File: config.mk
export PLATFORM = asap7
export DESIGN_NAME = rho_rotate_func
export DESIGN_NICKNAME = d
export VERILOG_FILES = /design/src/rtl/encoder_pkg.sv /design/src/rtl/rho_ctrl.sv /design/src/rtl/rho_rotate_func.sv
export SDC_FILE = /design/constraint.sdc
export NUM_CORES = 2
export LEC_CHECK = 0
export ABC_CLOCK_PERIOD_IN_PS = 523
export BUFFER_PORTS_ARGS = -buffer_cell BUFx3_ASAP7_75t_R
export CORE_ASPECT_RATIO = 1.1
export CORE_MARGIN = 0.75
export CORE_UTILIZATION = 30
export CORNER = WC
export DETAILED_ROUTE_END_ITERATION = 8
export GPL_TIMING_DRIVEN = 0
export PLACE_DENSITY = 0.52
export SLEW_MARGIN = 20
export SYNTH_ARGS = -nofsm -noshare
export SYNTH_HDL_FRONTEND = slang
export SYNTH_SLANG_ARGS = --single-unit
File: constraint.sdc
# times in ps, capacitances in fF
create_clock -name clk -period 523 [get_ports clk]
set_clock_uncertainty 10 [all_clocks]
set_input_delay 26.15 -clock clk [delete_from_list [all_inputs] [get_ports clk]]
set_output_delay 26.15 -clock clk [all_outputs]
set_load 5 [all_outputs]
File: src/rtl/encoder_pkg.sv
// Shared constants for the matrix encoder stages: geometry, FSM encoding and
// the rho rotation offsets used by rho_rotate_func.
package encoder_pkg;

  localparam int SLICE_W = 25;
  localparam int DEPTH   = 64;
  localparam int CNT_W   = 7;
  localparam int ADDR_W  = 6;

  typedef logic [SLICE_W-1:0] slice_t;

  localparam logic [1:0] ST_IDLE  = 2'd0;
  localparam logic [1:0] ST_LOAD  = 2'd1;
  localparam logic [1:0] ST_WRITE = 2'd2;
  localparam logic [1:0] ST_DONE  = 2'd3;

  // Indexed by 5*y + x; listed row by row for y = 0..4.
  localparam logic [ADDR_W-1:0] RHO_OFF [SLICE_W] = '{
    6'd0,  6'd1,  6'd62, 6'd28, 6'd27,
    6'd36, 6'd44, 6'd6,  6'd55, 6'd20,
    6'd3,  6'd10, 6'd43, 6'd25, 6'd39,
    6'd41, 6'd45, 6'd15, 6'd21, 6'd8,
    6'd18, 6'd2,  6'd61, 6'd56, 6'd14
  };

  // Source slice of lane 'lane' when producing output slice z; 6-bit wrap is intended.
  function automatic logic [ADDR_W-1:0] rho_src_addr(input logic [ADDR_W-1:0] z,
                                                     input int lane);
    return z - RHO_OFF[lane];
  endfunction

endpackage

File: src/rtl/rho_ctrl.sv
// Sequencing FSM for the rho stage: IDLE -> LOAD -> WRITE -> DONE -> IDLE.
// Produces the datapath enables; the counter and buffer live in the parent.
module rho_ctrl
  import encoder_pkg::*;
(
  input  logic clk,
  input  logic rst,
  input  logic start,
  input  logic cnt_co,
  output logic load_en,
  output logic wr_en,
  output logic cnt_en,
  output logic cnt_rst,
  output logic done
);

  logic [1:0] state_q;
  logic [1:0] state_d;

  always_comb begin
    state_d = state_q;
    case (state_q)
      ST_IDLE:  if (start)  state_d = ST_LOAD;
      ST_LOAD:  if (cnt_co) state_d = ST_WRITE;
      ST_WRITE: if (cnt_co) state_d = ST_DONE;
      ST_DONE:  state_d = ST_IDLE;
      default:  state_d = ST_IDLE;
    endcase
  end

  always_ff @(posedge clk or negedge rst) begin
    if (!rst) begin
      state_q <= ST_IDLE;
    end else begin
      state_q <= state_d;
    end
  end

  // All outputs are Moore decodes so nothing glitches on start.
  always_comb begin
    load_en = (state_q == ST_LOAD);
    wr_en   = (state_q == ST_WRITE);
    cnt_en  = (state_q == ST_LOAD) || (state_q == ST_WRITE);
    cnt_rst = (state_q == ST_IDLE) || (state_q == ST_DONE);
    done    = (state_q == ST_DONE);
  end

endmodule

File: src/rtl/rho_rotate_func.sv
// Rho stage: buffers the 64 slices of the state, then writes them back with
// every lane rotated along z by its rho offset.
module rho_rotate_func
  import encoder_pkg::*;
(
  input  logic                clk,
  input  logic                rst,
  input  logic                start,
  input  logic [SLICE_W-1:0]  line_in,
  output logic [CNT_W-1:0]    cnt_value,
  output logic                write_enable,
  output logic [SLICE_W-1:0]  write_value,
  output logic                donee
);

  logic load_en;
  logic wr_en;
  logic cnt_en;
  logic cnt_rst;
  logic done;
  logic cnt_co;

  logic [CNT_W-1:0] cnt_q;
  logic [CNT_W-1:0] cnt_d;

  slice_t state_buf_q [DEPTH];
  slice_t state_buf_d [DEPTH];
  slice_t rot_slice;

  rho_ctrl u_ctrl (
    .clk     (clk),
    .rst     (rst),
    .start   (start),
    .cnt_co  (cnt_co),
    .load_en (load_en),
    .wr_en   (wr_en),
    .cnt_en  (cnt_en),
    .cnt_rst (cnt_rst),
    .done    (done)
  );

  assign cnt_co = (cnt_q == CNT_W'(DEPTH - 1));

  always_comb begin
    cnt_d = cnt_q;
    if (cnt_rst) begin
      cnt_d = '0;
    end else if (cnt_en) begin
      cnt_d = cnt_co ? '0 : cnt_q + CNT_W'(1);
    end
  end

  always_comb begin
    state_buf_d = state_buf_q;
    if (load_en) begin
      state_buf_d[cnt_q[ADDR_W-1:0]] = line_in;
    end
  end

  always_ff @(posedge clk or negedge rst) begin
    if (!rst) begin
      cnt_q       <= '0;
      state_buf_q <= '{default: '0};
    end else begin
      cnt_q       <= cnt_d;
      state_buf_q <= state_buf_d;
    end
  end

  // One 64:1 mux per lane bit, each addressed by its own rotated slice index.
  for (genvar gi = 0; gi < SLICE_W; gi++) begin : g_lane
    logic [ADDR_W-1:0] src_z;
    assign src_z         = rho_src_addr(cnt_q[ADDR_W-1:0], gi);
    assign rot_slice[gi] = state_buf_q[src_z][gi];
  end

  assign cnt_value    = cnt_q;
  assign write_enable = wr_en;
  assign write_value  = wr_en ? rot_slice : '0;
  assign donee        = done;

endmodule

After elaboration in Yosys (flattened, before gate mapping)

Cells that the tools add are included.

Bits of input ports: 28
Logic and storage cells: 241
Output and inout bits: 34
Register bits: 1609

Muxes and demuxes: 86
Bitwise gates (word level): 25
Add/subtract/negate cells: 25
Order comparisons: 26
Equality and inequality tests: 7
Reduce and logical (&&, ||, !) cells: 6

Operators by type and width:

| cell                | count |
|---|---|
| $bmux 25 s6         | 25 |
| $bwmux 1600         | 1 |
| $ge 7x7->1 const B  | 25 |
| $not 6->7           | 25 |
| $demux 25 s6        | 1 |
| $mux 25             | 4 |
| $sub 6x6->6 const B | 10 |
| $mux 24             | 2 |
| $mux 23             | 2 |
| $mux 22             | 2 |
| $mux 21             | 2 |
| $mux 20             | 2 |
| $mux 19             | 2 |
| $mux 18             | 2 |
| $sub 6x5->6 const B | 6 |
| $mux 7              | 5 |
| $mux 17             | 2 |
| $mux 16             | 2 |
| $mux 15             | 2 |
| $mux 14             | 2 |
| $mux 13             | 2 |
| $mux 12             | 2 |
| $sub 6x4->6 const B | 4 |
| $mux 11             | 2 |
| 25 further kinds    | 41 |

Logic depth before layout (Yosys ltp)

Word-level depth: 6
Mapped depth: 11
Depth with buffers taken out: 7

By module

From an unflattened synthesis, not the netlist that was laid out.

Cell total of the unflattened synthesis: 8714
Area total of the unflattened synthesis: 1236.923 µm²

Modules (own cells, without submodules):

| module          | sequential area each (µm²) | cells an instance | instances | area an instance (µm²) |
|---|---|---|---|---|
| rho_rotate_func | 609.182                    | 8699              | 1         | 1235.057 |
| rho_ctrl        | 0.758                      | 15                | 1         | 1.866 |

Worst setup path after synthesis

OpenSTA, ideal clock, no wires.

Path kind: register to output
From: register cnt_q[1], in the netlist cnt_value[1]
To: output port write_value[12]
Required time: 486.8 ps
Slack: -42.1 ps
Stages on the path, launching flop included: 9
Buffers on the path: 1
Arrival time: 529.0 ps
Cell sequence: DFFASRHQNx1 OR2x2 NAND2x1 XNOR2x2 BUFx2 OR3x1 AND3x1 OR3x1 AO33x2

Word-level cells in the longest chain between the ends: 6

RTL lines:

| element                                     | RTL line              | RTL |
|---|---|---|
| start, declared                             | rho_rotate_func.sv:23 | `logic [CNT_W-1:0] cnt_q;` |
| start signal, assigned                      | rho_rotate_func.sv:65 | `cnt_q <= cnt_d;` |
| $sub 6x6->6                                 | encoder_pkg.sv:29     | `return z - RHO_OFF[lane];` |
| $not 6->7 (not written as such)             | rho_rotate_func.sv:74 | `assign rot_slice[gi] = state_buf_q[src_z][gi];` |
| $bmux 25 s6                                 | rho_rotate_func.sv:74 |  |
| $mux 13 (not written as such) (2 in series) | rho_rotate_func.sv:74 |  |
| $mux 25                                     | rho_rotate_func.sv:79 | `assign write_value = wr_en ? rot_slice : '0;` |
| end, declared                               | rho_rotate_func.sv:12 | `output logic [SLICE_W-1:0] write_value,` |

Every way passes these cells. The select of a mux whose other input is x is not followed.

Worst setup path in the final report

From: register cnt_q[1], in the netlist cnt_value[1]
To: output port write_value[20]

Word-level cells in the longest chain between the ends: 6

RTL lines:

| element                                     | RTL line |
|---|---|
| $sub 6x5->6                                 | encoder_pkg.sv:29 |
| $not 6->7 (not written as such)             | rho_rotate_func.sv:74 |
| $bmux 25 s6                                 | rho_rotate_func.sv:74 |
| $mux 21 (not written as such) (2 in series) | rho_rotate_func.sv:74 |
| $mux 25                                     | rho_rotate_func.sv:79 |

Every way passes these cells. The select of a mux whose other input is x is not followed.

==> metrics.txt <==
status finished with violations; failing checks negative setup slack; Setup WS post-layout -391 ps; Diodes inserted 0; Hold Slack 21.7 ps; pin count of the biggest net entering global routing 77; post-route DRC violation count 0; Final Hold Fails 0; Starting DRT DRC Count 4285; Most used DFF post-synth DFFASRHQNx1; CTS Buf Count 94; Clock Power Share 0.141; DRT M2 WL about 19000 um; Slew HR 0.0530; WP buf/inv 6; Die ar. 4310 um^2; CP max stage delay 95 ps; min Tclk post-route 914 ps; Final period util 1.75; FILL cells roughly 19000; total gr overflow 0; WL/cell approximately 6.6 um; cell area after synthesis 1230 um^2; CP required roughly 490 ps; total chip power roughly 20 mW; area of the multi-input gates 541 um^2; Vias 116565; Mapped Cells 8702; CTS Sinks between 1500 and 2000; register area 610 um^2; Die H about 70 um; total negative setup slack -192384 ps; Seq cells post-synth 1609; Seq/Total Area, Yosys 0.494; H-tree lvl count 3; site row count 248; max cap viols 0; vias per inst 10.1; Crit-path slowest cell DFFASRHQNx1; CTS tree built; number of global-route vias before repair 86226; routed wl M4 15500 um; Max Fanout on Critical Path 10; Arrival @ worst endpoint 878 ps; Combinational Power Share 0.603; port buffer count 36; Crit path max-delay family buffers and inverters; Setup violations, final 1756; Post-DRT Antenna Nets 0; chip width 62.7 um; Worst Max-Slew Pin Slew 303 ps; Max Slew Vio Count 0; Skew-Pair Late Insertion Delay 158 ps; peak supply drop slightly above 0.006 V; worst path cell trace BUFx6f, BUFx12f, BUFx12f, BUFx6f, BUFx6f, AND2x2, AO21x1, OAI21x1, AOI211x1, AO31x2, OAI22x1, BUFx3; startpoint type of the worst setup path flop; post-detail-place hpwl 51600 um; Reg clk slew, reported paths roughly 25 ps; Hold/Removal Path Class input port to flop; Mean Syn Cell Area 0.142 um^2; Seq pwr share 0.256; Power Dens Cells 13600 nW/um^2; Tot GR Track Use 0.201; cell mode on critical path BUFx6f; Layout Nets 10766; Sw Share 0.462; 1st-pass router iterations 6; Pint 10.6 mW; Async S/R FF share, synth 1.00; final instance area between 1000 and 1500 um^2; kind of critical path flop to output port; global-route wire length before repair 91100 um; GP Congestion 0.758; clk buf depth 3; effective utilization at floorplan 0.302; I/O pins 62; floorplan core area 4090 um^2; switching pwr 9.14 mW; Area Growth Syn to Fin 18.3%; crit path capture type output port; pre-CTS setup slack -413 ps; root buffer cell BUFx16f; YS warnings 1; unrepaired setup endpoints after global routing yes; Fmax achieved 1.09 GHz; Post-DP Area 1350 um^2; Leak Pwr 15200 nW; WL M3 33300 um; fraction of layout cells with a size suffix above 1 0.236; Total Wirelength ~76000 um; synth unique cells 41
-- Yosys cell counts (21+ instances only) --
cell,number,share of area
AO21x1,1851,0.13
NOR2x1,1630,0.12
DFFASRHQNx1,1609,0.49
BUFx2,752,0.044
OA211x2,546,0.052
NAND2x1,522,0.037
INVx1,514,0.018
OR3x1,248,0.018
AND2x2,223,0.016
OA21x2,158,0.013
AND3x1,128,0.0091
OAI21x1,89,0.0084
BUFx3,80,0.0057
OR2x2,65,0.0046
OA222x2,49,0.0069
XNOR2x2,45,0.0058
AO32x1,34,0.0032
OAI22x1,24,0.0028
OA22x2,21,0.0025
-- final timing paths --
kind	startpoint	end	slack, ps	cells past startpoint
max	cnt_value[1]	write_value[20]	-391	12
min	line_in[9]	state_buf_q[1209]	22	4
max reg2reg	cnt_value[1]	state_buf_q[1134]	-180	11
min reg2reg	state_buf_q[1204]	state_buf_q[1204]	94	2
max in group asynchronous	rst	state_buf_q[340]	-69	11
min in group asynchronous	rst	state_buf_q[1379]	26	7
-- registers in the layout, summed over array words and instances (netlist names) --
name,cells
u_ctrl.state_q,2
cnt_value,7
state_buf_q,1600
-- per-stage QoR --
step | cells | utilization
after detailed placement | 11137 | 0.330
after global placement | 11092 | 0.326
final | 11557 | 0.357
after CTS | 11473 | 0.352
after global routing | 11557 | 0.357
after floorplan | 10310 | -
-- layer usage --
metal / vias to the layer above / track usage / share of wire
M4: 2899 / 0.153 / 0.20
M1: 31438 / - / -
M2: 65987 / 0.358 / 0.25
M3: 15852 / 0.377 / 0.44
M7: - / 0 / 0.0026
M6: 35 / 0.00121 / 0.0068
M5: 354 / 0.111 / 0.093
-- worst register-to-register path, stage delays in order (launching register included) --
cell	delay, ps
DFFASRHQNx1	95
BUFx6f	42
BUFx16f	38
INVx6	30
BUFx4f	47
AND2x2	63
AND3x1	49
BUFx5	64
AND3x1	86
BUFx3	81
NOR2x1	43
AO21x1	37
-- placed cells by master (no fill, tap or decap), types with 108 or more instances in the layout --
cell         instances
AO21x1            1835
NOR2x1            1625
DFFASRHQNx1       1609
TIEHIx1           1609
BUFx2              607
OA211x2            546
INVx1              511
NAND2x1            511
OR3x1              236
AND2x2             214
OA21x2             158
BUFx6f             151
BUFx3              143
BUFx12f            131
BUFx24             117
AND3x1             108
-- cells by family (layout without fill, tap and decap cells) --
family | after synthesis | in the layout | share of synthesized area
compound gates | 2845 | 2845 | 0.228
xor+xnor | 46 | 46 | 0.00598
buf+inv | 1364 | 1865 | 0.0703
flops | 1609 | 1609 | 0.494
other cells | 1 | 1609 | 0.0000354
simple gates | 2837 | 2837 | 0.201
-- final cells by class --
| cell class | instances | area share |
|---|---|---|
| Buffer | 844 | 0.0686 |
| Timing Repair Buffer | 336 | 0.0290 |
| Tie cell | 1609 | 0.0482 |
| Tap cell | 746 | 0.0149 |
| Multi-Input combinational cell | 5728 | 0.371 |
| Clock buffer | 142 | 0.0332 |
| Clock inverter | 27 | 0.00233 |
| Sequential cell | 1609 | 0.418 |
| Inverter | 516 | 0.0156 |
-- power by group through the flow --
stage | registers, mW | clock network (mW) | logic, mW
global placement | 5.17 | 0 | 10.0
global route | 5.10 | 2.83 | 11.6
CTS | 5.04 | 2.74 | 10.9
finish | 5.07 | 2.79 | 11.9
floorplan | 4.89 | 0 | 6.35
detailed placement | 5.08 | 0 | 10.1
-- repair_timing --
action | in CTS | in global routing
hold endpoints to repair | 1025 | 0
endpoints found under the setup margin | 1641 | 1729
gates cloned | 13 | 7
pin swaps | 75 | 97
setup buffers | 90 | 80
hold buffers | 65 | 0
(Power assumes the default switching activity.)
